This run uses the ASAP7 PDK with modified .lib files. The gates' delay, capacitance and power values were changed, so the results differ from those of the original ASAP7. The other PDK files (.lef, .gds, wire RC) are unchanged.

## config.mk

```make
export PLATFORM = asap7
export DESIGN_NAME = sfifo_ext
export DESIGN_NICKNAME = d
export VERILOG_FILES = /design/src/rtl/fifo_pkg.sv /design/src/rtl/sfifo_ram.sv /design/src/rtl/sfifo_ext.sv
export SDC_FILE = /design/constraint.sdc
export NUM_CORES = 1
export LEC_CHECK = 0
export ABC_AREA = 1
export BUFFER_PORTS_ARGS = -buffer_cell BUFx2_ASAP7_75t_R
export CAP_MARGIN = 20
export CORE_MARGIN = 1.5
export CORE_UTILIZATION = 37
export CORNER = WC
export DETAILED_ROUTE_END_ITERATION = 10
export GPL_TIMING_DRIVEN = 0
export MAX_ROUTING_LAYER = M5
export PLACE_DENSITY = 0.61
export RECOVER_POWER = 50
export SLEW_MARGIN = 40
export SYNTH_ARGS = -nofsm -noshare
export SYNTH_HDL_FRONTEND = slang
export SYNTH_HIERARCHICAL = 1
export SYNTH_MINIMUM_KEEP_SIZE = 0
export SYNTH_SLANG_ARGS = --single-unit
export TNS_END_PERCENT = 20
export WC_NLDM_LIB_FILES = /design/modified/asap7sc7p5t_AO_RVT_SS_nldm_211120.lib /design/modified/asap7sc7p5t_INVBUF_RVT_SS_nldm_220122.lib /design/modified/asap7sc7p5t_OA_RVT_SS_nldm_211120.lib /design/modified/asap7sc7p5t_SIMPLE_RVT_SS_nldm_211120.lib /design/modified/asap7sc7p5t_SEQ_RVT_SS_nldm_220123.lib
```

## constraint.sdc

```tcl
# times in ps, capacitances in fF
create_clock -name clk -period 800 [get_ports clk]
set_input_delay 160 -clock clk [delete_from_list [all_inputs] [get_ports clk]]
set_output_delay 160 -clock clk [all_outputs]
set_load 0.5 [all_outputs]
```

## src/rtl/fifo_pkg.sv

```systemverilog
// Shared helpers for the synchronous FIFO family: pointer wrap and
// elaboration-time parameter legality checks.
package fifo_pkg;

    // Wraps from depth-1 back to 0, so non-power-of-two depths work.
    function automatic int unsigned ptr_inc(input int unsigned ptr, input int unsigned depth);
        return (ptr >= depth - 1) ? 0 : ptr + 1;
    endfunction

    function automatic bit width_ok(input int width);
        return width >= 1;
    endfunction

    function automatic bit depth_ok(input int depth);
        return depth >= 2;
    endfunction

    function automatic bit af_thresh_ok(input int af, input int depth);
        return (af >= 1) && (af <= depth);
    endfunction

    function automatic bit ae_thresh_ok(input int ae, input int depth);
        return (ae >= 0) && (ae <= depth - 1);
    endfunction

endpackage

```

## src/rtl/sfifo_ram.sv

```systemverilog
// Simple dual-port storage for sfifo_ext: registered write, asynchronous read.
module sfifo_ram
    import fifo_pkg::*;
#(
    parameter int WIDTH = 32,
    parameter int DEPTH = 32,
    parameter int AW    = 5
) (
    input  logic             clk_i,
    input  logic             we_i,
    input  logic [AW-1:0]    waddr_i,
    input  logic [WIDTH-1:0] wdata_i,
    input  logic [AW-1:0]    raddr_i,
    output logic [WIDTH-1:0] rdata_o
);

    // Contents are never cleared; the FIFO pointers alone define validity.
    (* ram_style = "block" *) logic [WIDTH-1:0] mem_q [DEPTH];

    always_ff @(posedge clk_i) begin
        if (we_i) begin
            mem_q[waddr_i] <= wdata_i;
        end
    end

    assign rdata_o = mem_q[raddr_i];

endmodule

```

## src/rtl/sfifo_ext.sv

```systemverilog
// Single-clock first-word-fall-through FIFO with thresholds, flush and
// sticky overflow/underflow flags.
module sfifo_ext
    import fifo_pkg::*;
#(
    parameter int WIDTH        = 32,
    parameter int DEPTH        = 32,
    parameter int AF_THRESH    = DEPTH - 2,
    parameter int AE_THRESH    = 2,
    parameter int PASS_ON_FULL = 1
) (
    input  logic                       clk,
    input  logic                       rst,
    input  logic                       push,
    input  logic [WIDTH-1:0]           push_data,
    output logic                       full,
    output logic                       almost_full,
    input  logic                       pop,
    output logic [WIDTH-1:0]           pop_data,
    output logic                       empty,
    output logic                       almost_empty,
    output logic [$clog2(DEPTH+1)-1:0] count,
    input  logic                       flush,
    output logic                       overflow,
    output logic                       underflow,
    input  logic                       clr_err
);

    localparam int PW = $clog2(DEPTH);
    localparam int CW = $clog2(DEPTH + 1);

    if (!width_ok(WIDTH)) begin : g_bad_width
        $error("sfifo_ext: WIDTH must be at least 1");
    end
    if (!depth_ok(DEPTH)) begin : g_bad_depth
        $error("sfifo_ext: DEPTH must be at least 2");
    end
    if (!af_thresh_ok(AF_THRESH, DEPTH)) begin : g_bad_af
        $error("sfifo_ext: AF_THRESH must lie in 1..DEPTH");
    end
    if (!ae_thresh_ok(AE_THRESH, DEPTH)) begin : g_bad_ae
        $error("sfifo_ext: AE_THRESH must lie in 0..DEPTH-1");
    end

    logic [PW-1:0] wr_ptr_q, wr_ptr_d;
    logic [PW-1:0] rd_ptr_q, rd_ptr_d;
    logic [CW-1:0] count_q, count_d;
    logic          overflow_q, overflow_d;
    logic          underflow_q, underflow_d;
    logic          pop_acc, push_acc, ram_we;

    assign full         = (count_q == CW'(DEPTH));
    assign empty        = (count_q == '0);
    assign almost_full  = (count_q >= CW'(AF_THRESH));
    assign almost_empty = (count_q <= CW'(AE_THRESH));
    assign count        = count_q;
    assign overflow     = overflow_q;
    assign underflow    = underflow_q;

    assign pop_acc  = pop && !empty;
    assign push_acc = push && (!full || ((PASS_ON_FULL != 0) && pop_acc));
    // Reset and flush both suppress the write, not just the pointer update.
    assign ram_we   = push_acc && !flush && !rst;

    always_comb begin
        wr_ptr_d    = wr_ptr_q;
        rd_ptr_d    = rd_ptr_q;
        count_d     = count_q;
        overflow_d  = overflow_q;
        underflow_d = underflow_q;
        if (flush) begin
            wr_ptr_d    = '0;
            rd_ptr_d    = '0;
            count_d     = '0;
            overflow_d  = 1'b0;
            underflow_d = 1'b0;
        end else begin
            if (push_acc) begin
                wr_ptr_d = PW'(ptr_inc(32'(wr_ptr_q), DEPTH));
            end
            if (pop_acc) begin
                rd_ptr_d = PW'(ptr_inc(32'(rd_ptr_q), DEPTH));
            end
            if (push_acc && !pop_acc) begin
                count_d = count_q + CW'(1);
            end else if (pop_acc && !push_acc) begin
                count_d = count_q - CW'(1);
            end
            // A fresh error in the same cycle outranks clr_err.
            overflow_d  = (overflow_q && !clr_err) || (push && !push_acc);
            underflow_d = (underflow_q && !clr_err) || (pop && !pop_acc);
        end
    end

    always_ff @(posedge clk) begin
        if (rst) begin
            wr_ptr_q    <= '0;
            rd_ptr_q    <= '0;
            count_q     <= '0;
            overflow_q  <= 1'b0;
            underflow_q <= 1'b0;
        end else begin
            wr_ptr_q    <= wr_ptr_d;
            rd_ptr_q    <= rd_ptr_d;
            count_q     <= count_d;
            overflow_q  <= overflow_d;
            underflow_q <= underflow_d;
        end
    end

    sfifo_ram #(
        .WIDTH (WIDTH),
        .DEPTH (DEPTH),
        .AW    (PW)
    ) u_ram (
        .clk_i   (clk),
        .we_i    (ram_we),
        .waddr_i (wr_ptr_q),
        .wdata_i (push_data),
        .raddr_i (rd_ptr_q),
        .rdata_o (pop_data)
    );

endmodule

```

## asap7_excerpts/config.mk

```make
# Excerpt of asap7/config.mk
# A value set with ?= is a default, which the design's own settings replace.
export DONT_USE_CELLS          = *x1p*_ASAP7* *xp*_ASAP7*
export DONT_USE_CELLS          += SDF* ICG*
export IO_PLACER_H             ?= M4
export IO_PLACER_V             ?= M5
export MIN_ROUTING_LAYER       ?= M2
export MIN_CLK_ROUTING_LAYER   ?= M4
export MAX_ROUTING_LAYER       ?= M7
```

## asap7_excerpts/tech.lef

```lef
# Excerpt of asap7/lef/asap7_tech_1x_201209.lef
LAYER M2
  TYPE ROUTING ;
  DIRECTION HORIZONTAL ;
  WIDTH 0.018 ;
  PITCH 0.045 0.036 ;
END M2
LAYER M3
  TYPE ROUTING ;
  DIRECTION VERTICAL ;
  PITCH 0.036 ;
  WIDTH 0.018 ;
END M3
LAYER M4
  TYPE ROUTING ;
  DIRECTION HORIZONTAL ;
  PITCH 0.048 ;
  WIDTH 0.024 ;
END M4
LAYER M5
  TYPE ROUTING ;
  DIRECTION VERTICAL ;
  PITCH 0.048 ;
  WIDTH 0.024 ;
END M5
LAYER M6
  TYPE ROUTING ;
  DIRECTION HORIZONTAL ;
  PITCH 0.064 ;
  WIDTH 0.032 ;
END M6
LAYER M7
  TYPE ROUTING ;
  DIRECTION VERTICAL ;
  PITCH 0.064 ;
  WIDTH 0.032 ;
  TYPE ROUTING ;
  DIRECTION VERTICAL ;
END M7
# Excerpt of asap7/lef/asap7sc7p5t_28_R_1x_220121a.lef
SITE asap7sc7p5t
  CLASS CORE ;
  SIZE 0.054 BY 0.270 ;
END asap7sc7p5t
```

## asap7_excerpts/setRC.tcl

```tcl
# Excerpt of asap7/setRC.tcl
# kohm/um and fF/um, for estimates until the routed wires are extracted.
set_layer_rc -layer M2 -resistance 4.62311E-02 -capacitance 1.84542E-01
set_layer_rc -layer M3 -resistance 3.63251E-02 -capacitance 1.53955E-01
set_layer_rc -layer M4 -resistance 2.03083E-02 -capacitance 1.89434E-01
set_layer_rc -layer M5 -resistance 1.93005E-02 -capacitance 1.71593E-01
set_layer_rc -layer M6 -resistance 1.18619E-02 -capacitance 1.76146E-01
set_layer_rc -layer M7 -resistance 1.25311E-02 -capacitance 1.47030E-01
set_wire_rc -signal -resistance 3.23151E-02 -capacitance 1.73323E-01
set_wire_rc -clock -resistance 5.13971E-02 -capacitance 1.44549E-01
```

## asap7_excerpts/modified/cells.lib

```liberty
/* Modified .lib (not the original ASAP7 values) */
/* An excerpt, not the whole library; the values are the modified ones that the flow read. It holds,
   for a selection of cell families, the type with the most instances after synthesis. Some cells of
   the worst setup path after layout are included. Some of that path's arcs have their delay table,
   with only the index points near the path's slews and loads. Of an arc's conditions, only those
   that set its delay on the path are kept. The other tables are samples, cut to their first index
   points. All files have the units and conditions of the first. Other cells, attributes and tables
   are omitted. */
/* /design/modified/asap7sc7p5t_AO_RVT_SS_nldm_211120.lib (modified) */
library (asap7sc7p5t_AO_RVT_SS_nldm_211120) {
  delay_model : table_lookup;
  capacitive_load_unit (1,ff);
  leakage_power_unit : "1pW";
  time_unit : "1ps";
  voltage_unit : "1V";
  nom_voltage : 0.63;
  lu_table_template (delay_template_7x7_x1) {
    variable_1 : input_net_transition;
    variable_2 : total_output_net_capacitance;
  }
  power_lut_template (power_template_7x7_x1) {
    variable_1 : input_transition_time;
    variable_2 : total_output_net_capacitance;
  }
  cell (AOI21x1_ASAP7_75t_R) {
    area : 0.11664;
    leakage_power () {
      value : 1320.4;
    }
    pin (Y) {
      direction : output;
      function : "(!A1 * !B) + (!A2 * !B)";
      timing () {
        related_pin : "A2";
        timing_sense : negative_unate;
        timing_type : combinational;
        cell_fall (delay_template_7x7_x1) {
          index_1 ("10, 20, 40");
          index_2 ("0.72, 1.44");
          values ( \
            "9.72264, 12.2953", \
            "11.7657, 14.4262", \
            "14.9116, 18.0328" \
          );
        }
      }
      internal_power () {
        related_pin : "B";
        when : "(!A1 * !A2)";
        rise_power (power_template_7x7_x1) {
          index_1 ("5, 10");
          index_2 ("0.36, 0.72, 1.44");
          values ( \
            "0.108352, 0.109679, 0.110969", \
            "0.106485, 0.107188, 0.109015" \
          );
        }
      }
    }
    pin (A1) {
      direction : input;
      capacitance : 1.02945;
    }
    pin (A2) {
      direction : input;
      capacitance : 0.885352;
    }
    pin (B) {
      direction : input;
      capacitance : 1.06635;
    }
  }
  cell (AOI22x1_ASAP7_75t_R) {
    area : 0.1458;
    pin (Y) {
      direction : output;
      function : "(!A1 * !B1) + (!A1 * !B2) + (!A2 * !B1) + (!A2 * !B2)";
      timing () {
        related_pin : "A1";
        timing_sense : negative_unate;
        timing_type : combinational;
        when : "(A2 * !B1 * B2)";
        cell_fall (delay_template_7x7_x1) {
          index_1 ("20, 40, 80");
          index_2 ("2.88, 5.76");
          values ( \
            "19.955, 30.1847", \
            "24.091, 34.4758", \
            "30.5602, 42.5027" \
          );
        }
      }
      timing () {
        related_pin : "A2";
        timing_sense : negative_unate;
        timing_type : combinational;
        when : "(A1 * !B1 * B2)";
        cell_rise (delay_template_7x7_x1) {
          index_1 ("20, 40, 80");
          index_2 ("0.72, 1.44");
          values ( \
            "16.8316, 20.6828", \
            "21.2291, 25.5861", \
            "26.889, 32.7288" \
          );
        }
      }
    }
    pin (A1) {
      direction : input;
      capacitance : 0.987656;
    }
    pin (A2) {
      direction : input;
      capacitance : 1.12209;
    }
    pin (B1) {
      direction : input;
      capacitance : 0.901128;
    }
    pin (B2) {
      direction : input;
      capacitance : 1.03835;
    }
  }
}
/* /design/modified/asap7sc7p5t_INVBUF_RVT_SS_nldm_220122.lib (modified) */
library (asap7sc7p5t_INVBUF_RVT_SS_nldm_211120) {
  lu_table_template (delay_template_7x7_x1) {
    variable_1 : input_net_transition;
    variable_2 : total_output_net_capacitance;
  }
  cell (BUFx2_ASAP7_75t_R) {
    area : 0.0729;
    leakage_power () {
      value : 1131.54;
    }
    pin (Y) {
      direction : output;
      function : "A";
      timing () {
        related_pin : "A";
        timing_sense : positive_unate;
        timing_type : combinational;
        cell_rise (delay_template_7x7_x1) {
          index_1 ("40, 80, 160");
          index_2 ("11.52, 23.04");
          values ( \
            "46.3852, 70.8121", \
            "53.3803, 77.7269", \
            "62.9884, 87.3299" \
          );
        }
      }
    }
    pin (A) {
      direction : input;
      capacitance : 0.51663;
    }
  }
  cell (INVx1_ASAP7_75t_R) {
    area : 0.04374;
    leakage_power () {
      value : 339.436;
    }
    pin (Y) {
      direction : output;
      function : "!A";
      timing () {
        related_pin : "A";
        timing_sense : negative_unate;
        timing_type : combinational;
        cell_rise (delay_template_7x7_x1) {
          index_1 ("20, 40");
          index_2 ("5.76, 11.52");
          values ( \
            "38.6398, 68.4334", \
            "44.8309, 74.534" \
          );
        }
      }
    }
    pin (A) {
      direction : input;
      capacitance : 0.549828;
    }
  }
}
/* /design/modified/asap7sc7p5t_OA_RVT_SS_nldm_211120.lib (modified) */
library (asap7sc7p5t_OA_RVT_SS_nldm_211120) {
  lu_table_template (delay_template_7x7_x1) {
    variable_1 : input_net_transition;
    variable_2 : total_output_net_capacitance;
  }
  cell (OAI21x1_ASAP7_75t_R) {
    area : 0.11664;
    leakage_power () {
      value : 992.789;
    }
    pin (Y) {
      direction : output;
      function : "(!A1 * !A2) + (!B)";
      timing () {
        related_pin : "A1";
        timing_sense : negative_unate;
        timing_type : combinational;
        cell_rise (delay_template_7x7_x1) {
          index_1 ("5, 10, 20");
          index_2 ("0.72, 1.44");
          values ( \
            "14.8099, 19.3925", \
            "16.1924, 20.7534", \
            "19.1574, 23.7298" \
          );
        }
      }
    }
    pin (A1) {
      direction : input;
      capacitance : 1.0488;
    }
    pin (A2) {
      direction : input;
      capacitance : 0.891854;
    }
    pin (B) {
      direction : input;
      capacitance : 1.19091;
    }
  }
}
/* /design/modified/asap7sc7p5t_SIMPLE_RVT_SS_nldm_211120.lib (modified) */
library (asap7sc7p5t_SIMPLE_RVT_SS_nldm_211120) {
  lu_table_template (delay_template_7x7_x1) {
    variable_1 : input_net_transition;
    variable_2 : total_output_net_capacitance;
  }
  power_lut_template (power_template_7x7_x1) {
    variable_1 : input_transition_time;
    variable_2 : total_output_net_capacitance;
  }
  cell (AND3x1_ASAP7_75t_R) {
    area : 0.08748;
    leakage_power () {
      value : 708.666;
    }
    pin (Y) {
      direction : output;
      function : "(A * B * C)";
      timing () {
        related_pin : "A";
        timing_sense : positive_unate;
        timing_type : combinational;
        cell_rise (delay_template_7x7_x1) {
          index_1 ("5, 10");
          index_2 ("0.72, 1.44, 2.88");
          values ( \
            "32.363, 38.2503, 48.4639", \
            "33.5846, 39.4372, 49.68" \
          );
        }
      }
    }
    pin (A) {
      direction : input;
      capacitance : 0.576101;
    }
    pin (B) {
      direction : input;
      capacitance : 0.53669;
    }
    pin (C) {
      direction : input;
      capacitance : 0.53586;
    }
  }
  cell (FAx1_ASAP7_75t_R) {
    area : 0.20412;
    leakage_power () {
      value : 1925.63;
    }
    pin (CON) {
      direction : output;
      function : "(!A * !B) + (!A * !CI) + (!B * !CI)";
      timing () {
        related_pin : "A";
        timing_sense : negative_unate;
        timing_type : combinational;
        cell_rise (delay_template_7x7_x1) {
          index_1 ("5, 10, 20");
          index_2 ("0.72, 1.44, 2.88");
          values ( \
            "20.3169, 26.8164, 39.7064", \
            "21.5037, 28.0231, 40.9439", \
            "23.5999, 30.1426, 43.0513" \
          );
        }
      }
    }
    pin (SN) {
      direction : output;
      function : "(A * B * !CI) + (A * !B * CI) + (!A * B * CI) + (!A * !B * !CI)";
    }
    pin (A) {
      direction : input;
      capacitance : 1.63098;
    }
    pin (B) {
      direction : input;
      capacitance : 1.78458;
    }
    pin (CI) {
      direction : input;
      capacitance : 1.35422;
    }
  }
  cell (NAND2x1_ASAP7_75t_R) {
    area : 0.08748;
    leakage_power () {
      value : 713.93;
    }
    pin (Y) {
      direction : output;
      function : "(!A) + (!B)";
      timing () {
        related_pin : "A";
        timing_sense : negative_unate;
        timing_type : combinational;
        cell_rise (delay_template_7x7_x1) {
          index_1 ("20, 40, 80");
          index_2 ("1.44, 2.88, 5.76");
          values ( \
            "23.6136, 32.46, 49.9466", \
            "30.5903, 39.5904, 56.7316", \
            "41.3787, 52.9439, 71.1463" \
          );
        }
      }
    }
    pin (A) {
      direction : input;
      capacitance : 0.795413;
    }
    pin (B) {
      direction : input;
      capacitance : 0.795022;
    }
  }
  cell (NOR2x1_ASAP7_75t_R) {
    area : 0.08748;
    leakage_power () {
      value : 1190.23;
    }
    pin (Y) {
      direction : output;
      function : "(!A * !B)";
      timing () {
        related_pin : "A";
        timing_sense : negative_unate;
        timing_type : combinational;
        cell_rise (delay_template_7x7_x1) {
          index_1 ("5, 10");
          index_2 ("0.72, 1.44, 2.88");
          values ( \
            "12.9686, 17.2932, 25.848", \
            "14.4864, 18.8431, 27.433" \
          );
        }
      }
      internal_power () {
        related_pin : "B";
        rise_power (power_template_7x7_x1) {
          index_1 ("5, 10, 20");
          index_2 ("0.72, 1.44, 2.88");
          values ( \
            "0.103857, 0.105368, 0.106198", \
            "0.101072, 0.102885, 0.104402", \
            "0.0988256, 0.100301, 0.102565" \
          );
        }
      }
    }
    pin (A) {
      direction : input;
      capacitance : 1.06243;
    }
    pin (B) {
      direction : input;
      capacitance : 1.07989;
    }
  }
  cell (OR2x2_ASAP7_75t_R) {
    area : 0.08748;
    leakage_power () {
      value : 1537.39;
    }
    pin (Y) {
      direction : output;
      function : "(A) + (B)";
      timing () {
        related_pin : "A";
        timing_sense : positive_unate;
        timing_type : combinational;
        cell_rise (delay_template_7x7_x1) {
          index_1 ("5, 10, 20");
          index_2 ("1.44, 2.88");
          values ( \
            "20.6737, 24.8789", \
            "22.166, 26.3673", \
            "24.9938, 29.1842" \
          );
        }
      }
    }
    pin (A) {
      direction : input;
      capacitance : 0.402079;
    }
    pin (B) {
      direction : input;
      capacitance : 0.413798;
    }
  }
  cell (XNOR2x2_ASAP7_75t_R) {
    area : 0.16038;
    leakage_power () {
      value : 3345.56;
    }
    pin (Y) {
      direction : output;
      function : "(A * B) + (!A * !B)";
      timing () {
        related_pin : "A";
        timing_sense : positive_unate;
        timing_type : combinational;
        when : "B";
        cell_rise (delay_template_7x7_x1) {
          index_1 ("5, 10, 20");
          index_2 ("1.44, 2.88");
          values ( \
            "26.7475, 31.6838", \
            "27.8575, 32.7955", \
            "30.0453, 34.9743" \
          );
        }
      }
    }
    pin (A) {
      direction : input;
      capacitance : 0.739797;
    }
    pin (B) {
      direction : input;
      capacitance : 0.704209;
    }
  }
}
/* /design/modified/asap7sc7p5t_SEQ_RVT_SS_nldm_220123.lib (modified) */
library (asap7sc7p5t_SEQ_RVT_SS_nldm_220123) {
  lu_table_template (delay_template_7x7) {
    variable_1 : input_net_transition;
    variable_2 : total_output_net_capacitance;
  }
  power_lut_template (passive_power_template_7x1) {
    variable_1 : input_transition_time;
  }
  cell (DFFHQNx1_ASAP7_75t_R) {
    area : 0.2916;
    leakage_power () {
      value : 2424.14;
    }
    pin (QN) {
      direction : output;
      function : "IQN";
      timing () {
        related_pin : "CLK";
        timing_sense : non_unate;
        timing_type : rising_edge;
        cell_fall (delay_template_7x7) {
          index_1 ("10, 20");
          index_2 ("0.72, 1.44");
          values ( \
            "48.8218, 54.5515", \
            "51.3187, 57.0484" \
          );
        }
      }
    }
    pin (CLK) {
      direction : input;
      capacitance : 0.446638;
      internal_power () {
        when : "(!D * !QN)";
        fall_power (passive_power_template_7x1) {
          index_1 ("5, 10");
          values ( \
            "0.266268, 0.265027" \
          );
        }
      }
    }
    pin (D) {
      direction : input;
      capacitance : 0.524726;
    }
    ff (IQN,IQNN) {
      clocked_on : "CLK";
      next_state : "!D";
    }
  }
}
```

Results with the modified .lib:
# [Yosys cells after proc, flatten, opt, wreduce, memory -nomap -nowiden]
# Memory sizes are Yosys's and may differ from the RTL's. A register that Yosys moved wholly into a read port is not among the register bits.
# Cells that the tools add are included.
[totals] word_cells=46 ramBits=1024 memories=1 reg_bits=18 out_inout_bits=44
[mem_list] name="u_ram.mem_q" depth=32 width=32 read_ports=1 rd_clocked_by_memory_dff=1 wr=1 line_no="sfifo_ram.sv:18" rtl="(* ram_style = \"block\" *) logic [WIDTH-1:0] mem_q [DEPTH];"
[op_classes] magnitude_cmp=4 n_eq_ne=1 addsub=4 n_reduce_logical=23 mux=8
[ops] op="$mux W5" n=4
[ops] op="$mux W6" n=2
[ops] op="$add A5 B1 Y5 const B" n=2
[ops] op="$ge A5 B5 Y1 const B" n=2
[ops] op="$logic_and A1 B1 Y1" n=10
[ops] op="$logic_not A1 Y1" n=7
[ops] op="$add A6 B1 Y6 const B" n=1
[ops] op="$eq A6 B6 Y1 const B" n=1
[ops] op="$ge A6 B5 Y1 const B" n=1
[ops] op="$le A6 B2 Y1 const B" n=1
[ops] op="$logic_not A6 Y1" n=1
[ops] op="$sub A6 B1 Y6 const B" n=1
[ops] op="$logic_or A1 B1 Y1" n=3
[ops] op="$mux W1" n=2
[ops] op="$reduce_bool A2 Y1" n=1
[ops] op="$reduce_or A2 Y1" n=1

# [Logic depth before layout (Yosys ltp)]
[logic_depth] ltp_word=9 ltp_mapped=12 ltp_nobuf=12

# [By module]
# The synthesis kept the hierarchy.
[by_module_without_submodules] module="sfifo_ram" cells_per_inst=5748 n_inst=1 area_per_inst_um2=754.369
[by_module_without_submodules] module="sfifo_ext" cells_per_inst=138 n_inst=1 area_per_inst_um2=16.023

# [Least setup slack after synthesis]
# No wires, ideal clock.
[synth_path] path_kind="input-to-reg" from="input pop" to="memory u_ram.mem_q[28][11]" setup_slack_ps=314.0 arrival_ps=467.1 stages=9 setup_time_ps=18.9 cell_sequence="INVx1 -> AOI21x1 -> AND2x2 -> INVx2 -> OR3x1 -> BUFx6f -> NOR2x2 -> BUFx2 -> AO21x2"
[synth_via] elab_chain_cells=7
[synth_lines] item="start: declaration" line_no="sfifo_ext.sv:18" rtl="input logic pop,"
[synth_lines] item="$logic_and A1 B1 Y1" line_no="sfifo_ext.sv:60" rtl="assign pop_acc = pop && !empty;"
[synth_lines] item="$logic_or A1 B1 Y1" line_no="sfifo_ext.sv:61" rtl="assign push_acc = push && (!full || ((PASS_ON_FULL != 0) && pop_acc));"
[synth_lines] item="$logic_and A1 B1 Y1" line_no="sfifo_ext.sv:61"
[synth_lines] item="$logic_and A1 B1 Y1 (2 in series)" line_no="sfifo_ext.sv:63" rtl="assign ram_we = push_acc && !flush && !rst;"
[synth_lines] item="via ram_we" line_no="sfifo_ext.sv:50" rtl="logic pop_acc, push_acc, ram_we;"
[synth_lines] item="$mux W1" line_no="sfifo_ram.sv:21" rtl="if (we_i) begin"
[synth_lines] item="$mux W1 (not written as such)" line_no="sfifo_ram.sv:22" rtl="mem_q[waddr_i] <= wdata_i;"
[synth_lines] item="end: declaration" line_no="sfifo_ram.sv:18"
# The timed path passes the listed nets, and every way through them passes these cells.

# [Cells and area after synthesis, for the excerpt's cell types]
[synth_cell_usage] cell_type="DFFHQNx1" n=1042 area_um2=303.847
[synth_cell_usage] cell_type="NOR2x1" n=970 area_um2=84.856
[synth_cell_usage] cell_type="AOI21x1" n=834 area_um2=97.278
[synth_cell_usage] cell_type="NAND2x1" n=770 area_um2=67.360
[synth_cell_usage] cell_type="BUFx2" n=332 area_um2=24.203
[synth_cell_usage] cell_type="INVx1" n=292 area_um2=12.772
[synth_cell_usage] cell_type="OR2x2" n=109 area_um2=9.535
[synth_cell_usage] cell_type="AOI22x1" n=106 area_um2=15.455
[synth_cell_usage] cell_type="OAI21x1" n=80 area_um2=9.331
[synth_cell_usage] cell_type="AND3x1" n=16 area_um2=1.400
[synth_cell_usage] cell_type="FAx1" n=1 area_um2=0.204
[synth_cell_usage] cell_type="XNOR2x2" n=1 area_um2=0.160
[synth_cell_usage] cell_type="types not in the excerpt (29)" n=1333 area_um2=143.992
[synth_cell_usage] cell_type="all cells" n=5886 area_um2=770.393

# [Worst setup path after layout, arc by arc]
# Loads are pin plus wire capacitance. Wire resistance can move a delay away from a plain table lookup.
[layout_launch] path_kind="reg-to-output" launch_clock_arrival_ps=88.6
[layout_path_arcs] cell_type="DFFHQNx1" arc="CLK -> QN" edges="rise -> fall" wire_delay_in_ps=0.0 input_slew_ps=13.7 fanout=2 output_load_fF=1.34 arc_delay_ps=54.6 t_out_ps=143.3
[layout_path_arcs] cell_type="INVx1" arc="A -> Y" edges="fall -> rise" wire_delay_in_ps=0.1 input_slew_ps=26.6 fanout=5 output_load_fF=8.02 arc_delay_ps=50.3 t_out_ps=193.7
[layout_path_arcs] cell_type="BUFx2" arc="A -> Y" edges="rise -> rise" wire_delay_in_ps=4.3 input_slew_ps=102.6 fanout=10 output_load_fF=12.81 arc_delay_ps=57.4 t_out_ps=255.4
[layout_path_arcs] cell_type="BUFx2" arc="A -> Y" edges="rise -> rise" wire_delay_in_ps=4.1 input_slew_ps=69.0 fanout=10 output_load_fF=11.79 arc_delay_ps=50.4 t_out_ps=309.9
[layout_path_arcs] cell_type="BUFx2" arc="A -> Y" edges="rise -> rise" wire_delay_in_ps=2.1 input_slew_ps=63.2 fanout=10 output_load_fF=20.10 arc_delay_ps=65.3 t_out_ps=377.3
[layout_path_arcs] cell_type="NAND2x1" arc="B -> Y" edges="rise -> fall" wire_delay_in_ps=6.8 input_slew_ps=107.2 fanout=1 output_load_fF=1.41 arc_delay_ps=30.1 t_out_ps=414.2
[layout_path_arcs] cell_type="AOI22x1" arc="A2 -> Y" edges="fall -> rise" wire_delay_in_ps=0.1 input_slew_ps=35.8 fanout=1 output_load_fF=1.06 arc_delay_ps=22.3 t_out_ps=436.6
[layout_path_arcs] cell_type="AOI21x1" arc="A2 -> Y" edges="rise -> fall" wire_delay_in_ps=0.1 input_slew_ps=26.6 fanout=1 output_load_fF=0.84 arc_delay_ps=13.3 t_out_ps=450.0
[layout_path_arcs] cell_type="NAND2x1" arc="A -> Y" edges="fall -> rise" wire_delay_in_ps=0.1 input_slew_ps=28.1 fanout=1 output_load_fF=4.03 arc_delay_ps=41.7 t_out_ps=491.7
[layout_path_arcs] cell_type="AOI22x1" arc="A1 -> Y" edges="rise -> fall" wire_delay_in_ps=1.8 input_slew_ps=66.6 fanout=1 output_load_fF=3.03 arc_delay_ps=28.7 t_out_ps=522.3
[layout_path_arcs] cell_type="BUFx2" arc="A -> Y" edges="fall -> fall" wire_delay_in_ps=0.9 input_slew_ps=36.8 fanout=1 output_load_fF=0.88 arc_delay_ps=24.4 t_out_ps=547.7
[layout_path_end] arrival_ps=547.8 required_ps=640.0 setup_slack_ps=92.2

Results with the modified .lib:
==> run_results.csv <==
group,metric,value,unit
status,status,"finished, final reports clean",
layout,nets,6066,
route,routed_wl,27800,um
sta,slew_headroom,14.0,%
pwr,powerDensity,2650,mW/mm2
layout,drive_above_1_share,25.1,%
floorplanning,start_util,37.3,%
synth,async_flop_share,0,%
layout,fin_area,813,um2
clock_network,clkSinkCount,1042,
run,drv_cap,0,
synth,syn_nets,5925,
synth,synth_cell_types,41,
layout,antennaDiodeCount,0,
route,ant_nets,0,
floorplanning,fp.dieH,48.6,um
floorplanning,die-area,0.00236,mm2
floorplanning,ioPinCount,82,
clock_network,cts-root-buf,"BUFx16f",
route,wl_m3,12900,um
clock_network,htree_levels,2,
floorplanning,coreArea,0.00207,mm2
synth,avgSynthCellArea,0.131,um2
floorplanning,die_w,48.6,um
clock_network,clk_pin_slew,14,ps
sta,timing.fmax,1410,MHz
pwr,leakage,7840,nW
place,gp_congestion,0.722,
sta,timing.final.crit_share,88.5,%
worst_setup_path,setup.worst_path.start_class,"register",
clock_network,cts_buffer_depth,3,
sta,setup_tns,0,ps
synth,ys_ff_latch,1042,
route,drtIter0Drc,1002,
global_route,grt_pass1_wl,36100,um
synth,synth_ff_type,"DFFHQNx1",
worst_setup_path,path_class,"register to output port",
sta,layout_min_cycle_time,708,ps
sta,rsz0062_at_grt,"no",
place,hpwl,19800,um
clock_network,cts.repair.resized,0,
sta,finalSetupViolCount,0,
clock_network,ctsHoldBuffers,0,
worst_setup_path,cp.arrival,548,ps
place,placed_cell_area,789,um2
clock_network,cts_tree,"built",
global_route,overflow,0,
global_route,grt_pass1_vias,45263,
global_route,grt_use_total,17.6,%
route,vias_per_cell,8.74,
layout,final_cells,6494,
sta,max_slew.worst_pin.slew,275,ps
synth,synthCells,5886,
clock_network,numCtsBuffers,58,
route,drt_first_pass_iters,7,
route,via_count,56741,
clock_network,postCtsSetupBuffers,0,
route,drc,0,
pwr,ir_worst_vdd,2.08,mV
global_route,grt_max_degree,24,
place,placed_cells,6388,
synth,yosys.area.top_type_share,39.4,%
synth,synth.area.top_cells,"DFFHQNx1, AOI21x1, NOR2x1",
worst_setup_path,worstPathRequired,640,ps
route,drt-m2-wl,10300,um
clock_network,clkLatencyLatePin,89,ps
synth,seq_area_frac_synth,39.4,%
sta,fin_skew,12.0,ps
layout,num-fill-cells,10037,
sta,hold_viol_final,0,
synth,ys_warn_count,33,
synth,synth_area,770,um2
sta,final_max_slew_viol_count,0,
place,io_buffers,81,
layout,areaGrowthSynthToFinish,5.57,%
hold_path,hold_path.class,"register to register",
worst_setup_path,path_max_fanout,10,
route,routedWlPerCell,4.28,um
route,route.m4.wl,3840,um
worst_setup_path,end_kind,"output port",
synth,yosysTopAreaCell,"DFFHQNx1",
floorplanning,fp-row-count,168,
==> layout make-up <==
class	instances	area, um2	area share (%)
Buffer	521	48.3	5.94
Clock buffer	95	32.8	4.03
Multi-Input combinational cell	4017	396	48.6
Timing Repair Buffer	81	5.90	0.726
Tap cell	421	12.3	1.51
Sequential cell	1042	304	37.4
Clock inverter	11	0.977	0.120
Inverter	306	13.5	1.66
==> placed cells by master, fill, tap and decap left out, types with 12 or more instances in the layout <==
cell type,netlist,final
OA21x2,73,73
AND3x1,16,17
INVx1,292,297
AO21x1,380,380
AO21x2,607,607
NAND2x1,770,774
BUFx12f,75,45
OR3x1,12,12
BUFx3,91,67
BUFx10,0,15
BUFx24,0,61
NOR2x1,970,998
AOI21x1,834,834
BUFx2,332,481
OAI21x1,80,80
DFFHQNx1,1042,1042
AOI22x1,106,106
OR2x2,109,109
==> worst paths after layout <==
kind,from,to,slack (ps),cells after the start
hold reg to reg,wr_ptr_q[4],wr_ptr_q[4],53,1
hold / removal,wr_ptr_q[4],wr_ptr_q[4],53,1
setup reg to reg,count[1],u_ram/mem_q[19][29],130,11
setup / recovery,rd_ptr_q[0],pop_data[29],92,10
==> worst max-delay path, cell delays in order, from the launching register on <==
cell and delay (ps):
DFFHQNx1 55, INVx1 50, BUFx2 57, BUFx2 50, BUFx2 65, NAND2x1 30
AOI22x1 22, AOI21x1 13, NAND2x1 42, AOI22x1 29, BUFx2 24
==> state kept, by name, indices dropped and copies added, names as in the netlist <==
register     cells
u_ram/mem_q   1024
rd_ptr_q         5
wr_ptr_q         5
underflow        1
overflow         1
count            6
==> cells in the mapped netlist (2+ instances only) <==
library cell	n
OR3x1	12
AO21x2	607
NAND2x1	770
NOR2x2	30
BUFx12f	75
OA21x2	73
INVx1	292
DFFHQNx1	1042
AO32x1	2
NAND3x1	3
AOI22x1	106
OR2x2	109
AOI21x1	834
AND3x4	3
AO21x1	380
BUFx2	332
BUFx4f	2
INVx2	10
NAND2x2	4
BUFx6f	18
AND3x1	16
OAI21x1	80
AND2x2	7
AO31x2	2
NOR2x1	970
BUFx3	91
BUFx4	2
==> stage by stage <==
| step | utilization, % | total power, mW | worst slack (ps) | hold slack (ps) |
|---|---|---|---|---|
| after CTS | 39.8 | 2.15 | 102 | 53.5 |
| after floorplan | - | 1.03 | 314 | 51.6 |
| final | 39.3 | 2.15 | 92.2 | 53.1 |
| after global placement | 38.1 | 1.12 | 211 | 52.9 |
| after detailed placement | 38.1 | 1.12 | 209 | 53.4 |
| after global routing | 39.3 | 2.20 | 91.6 | 56.1 |
==> per-layer routing <==
metal  global-route usage [%]  part of all wire [%]
M4                       5.34                    14
M7                          -                     0
M2                       31.3                    37
M5                       2.71                   3.1
M3                       26.6                    46
M6                          -                     0
==> power breakdown <==
group          switching (mW)  leakage (nW)  internal [mW]  total (mW)
clock                   0.454           443          0.588        1.04
combinational           0.206          4770         0.0983       0.309
sequential             0.0406          2630          0.761       0.804
total                   0.700          7840           1.45        2.15
==> kinds of logic after synthesis <==
kind of cell	share of synthesized area [%]
AO/OA/AOI/OAI	29.3
AND/OR/NAND/NOR	22.3
flip-flops	39.4
buffers and inverters	8.94
XOR/XNOR	0.0416
adder cells (fa/ha/maj)	0.0265
Note: power is estimated with default switching activity, not from simulation.
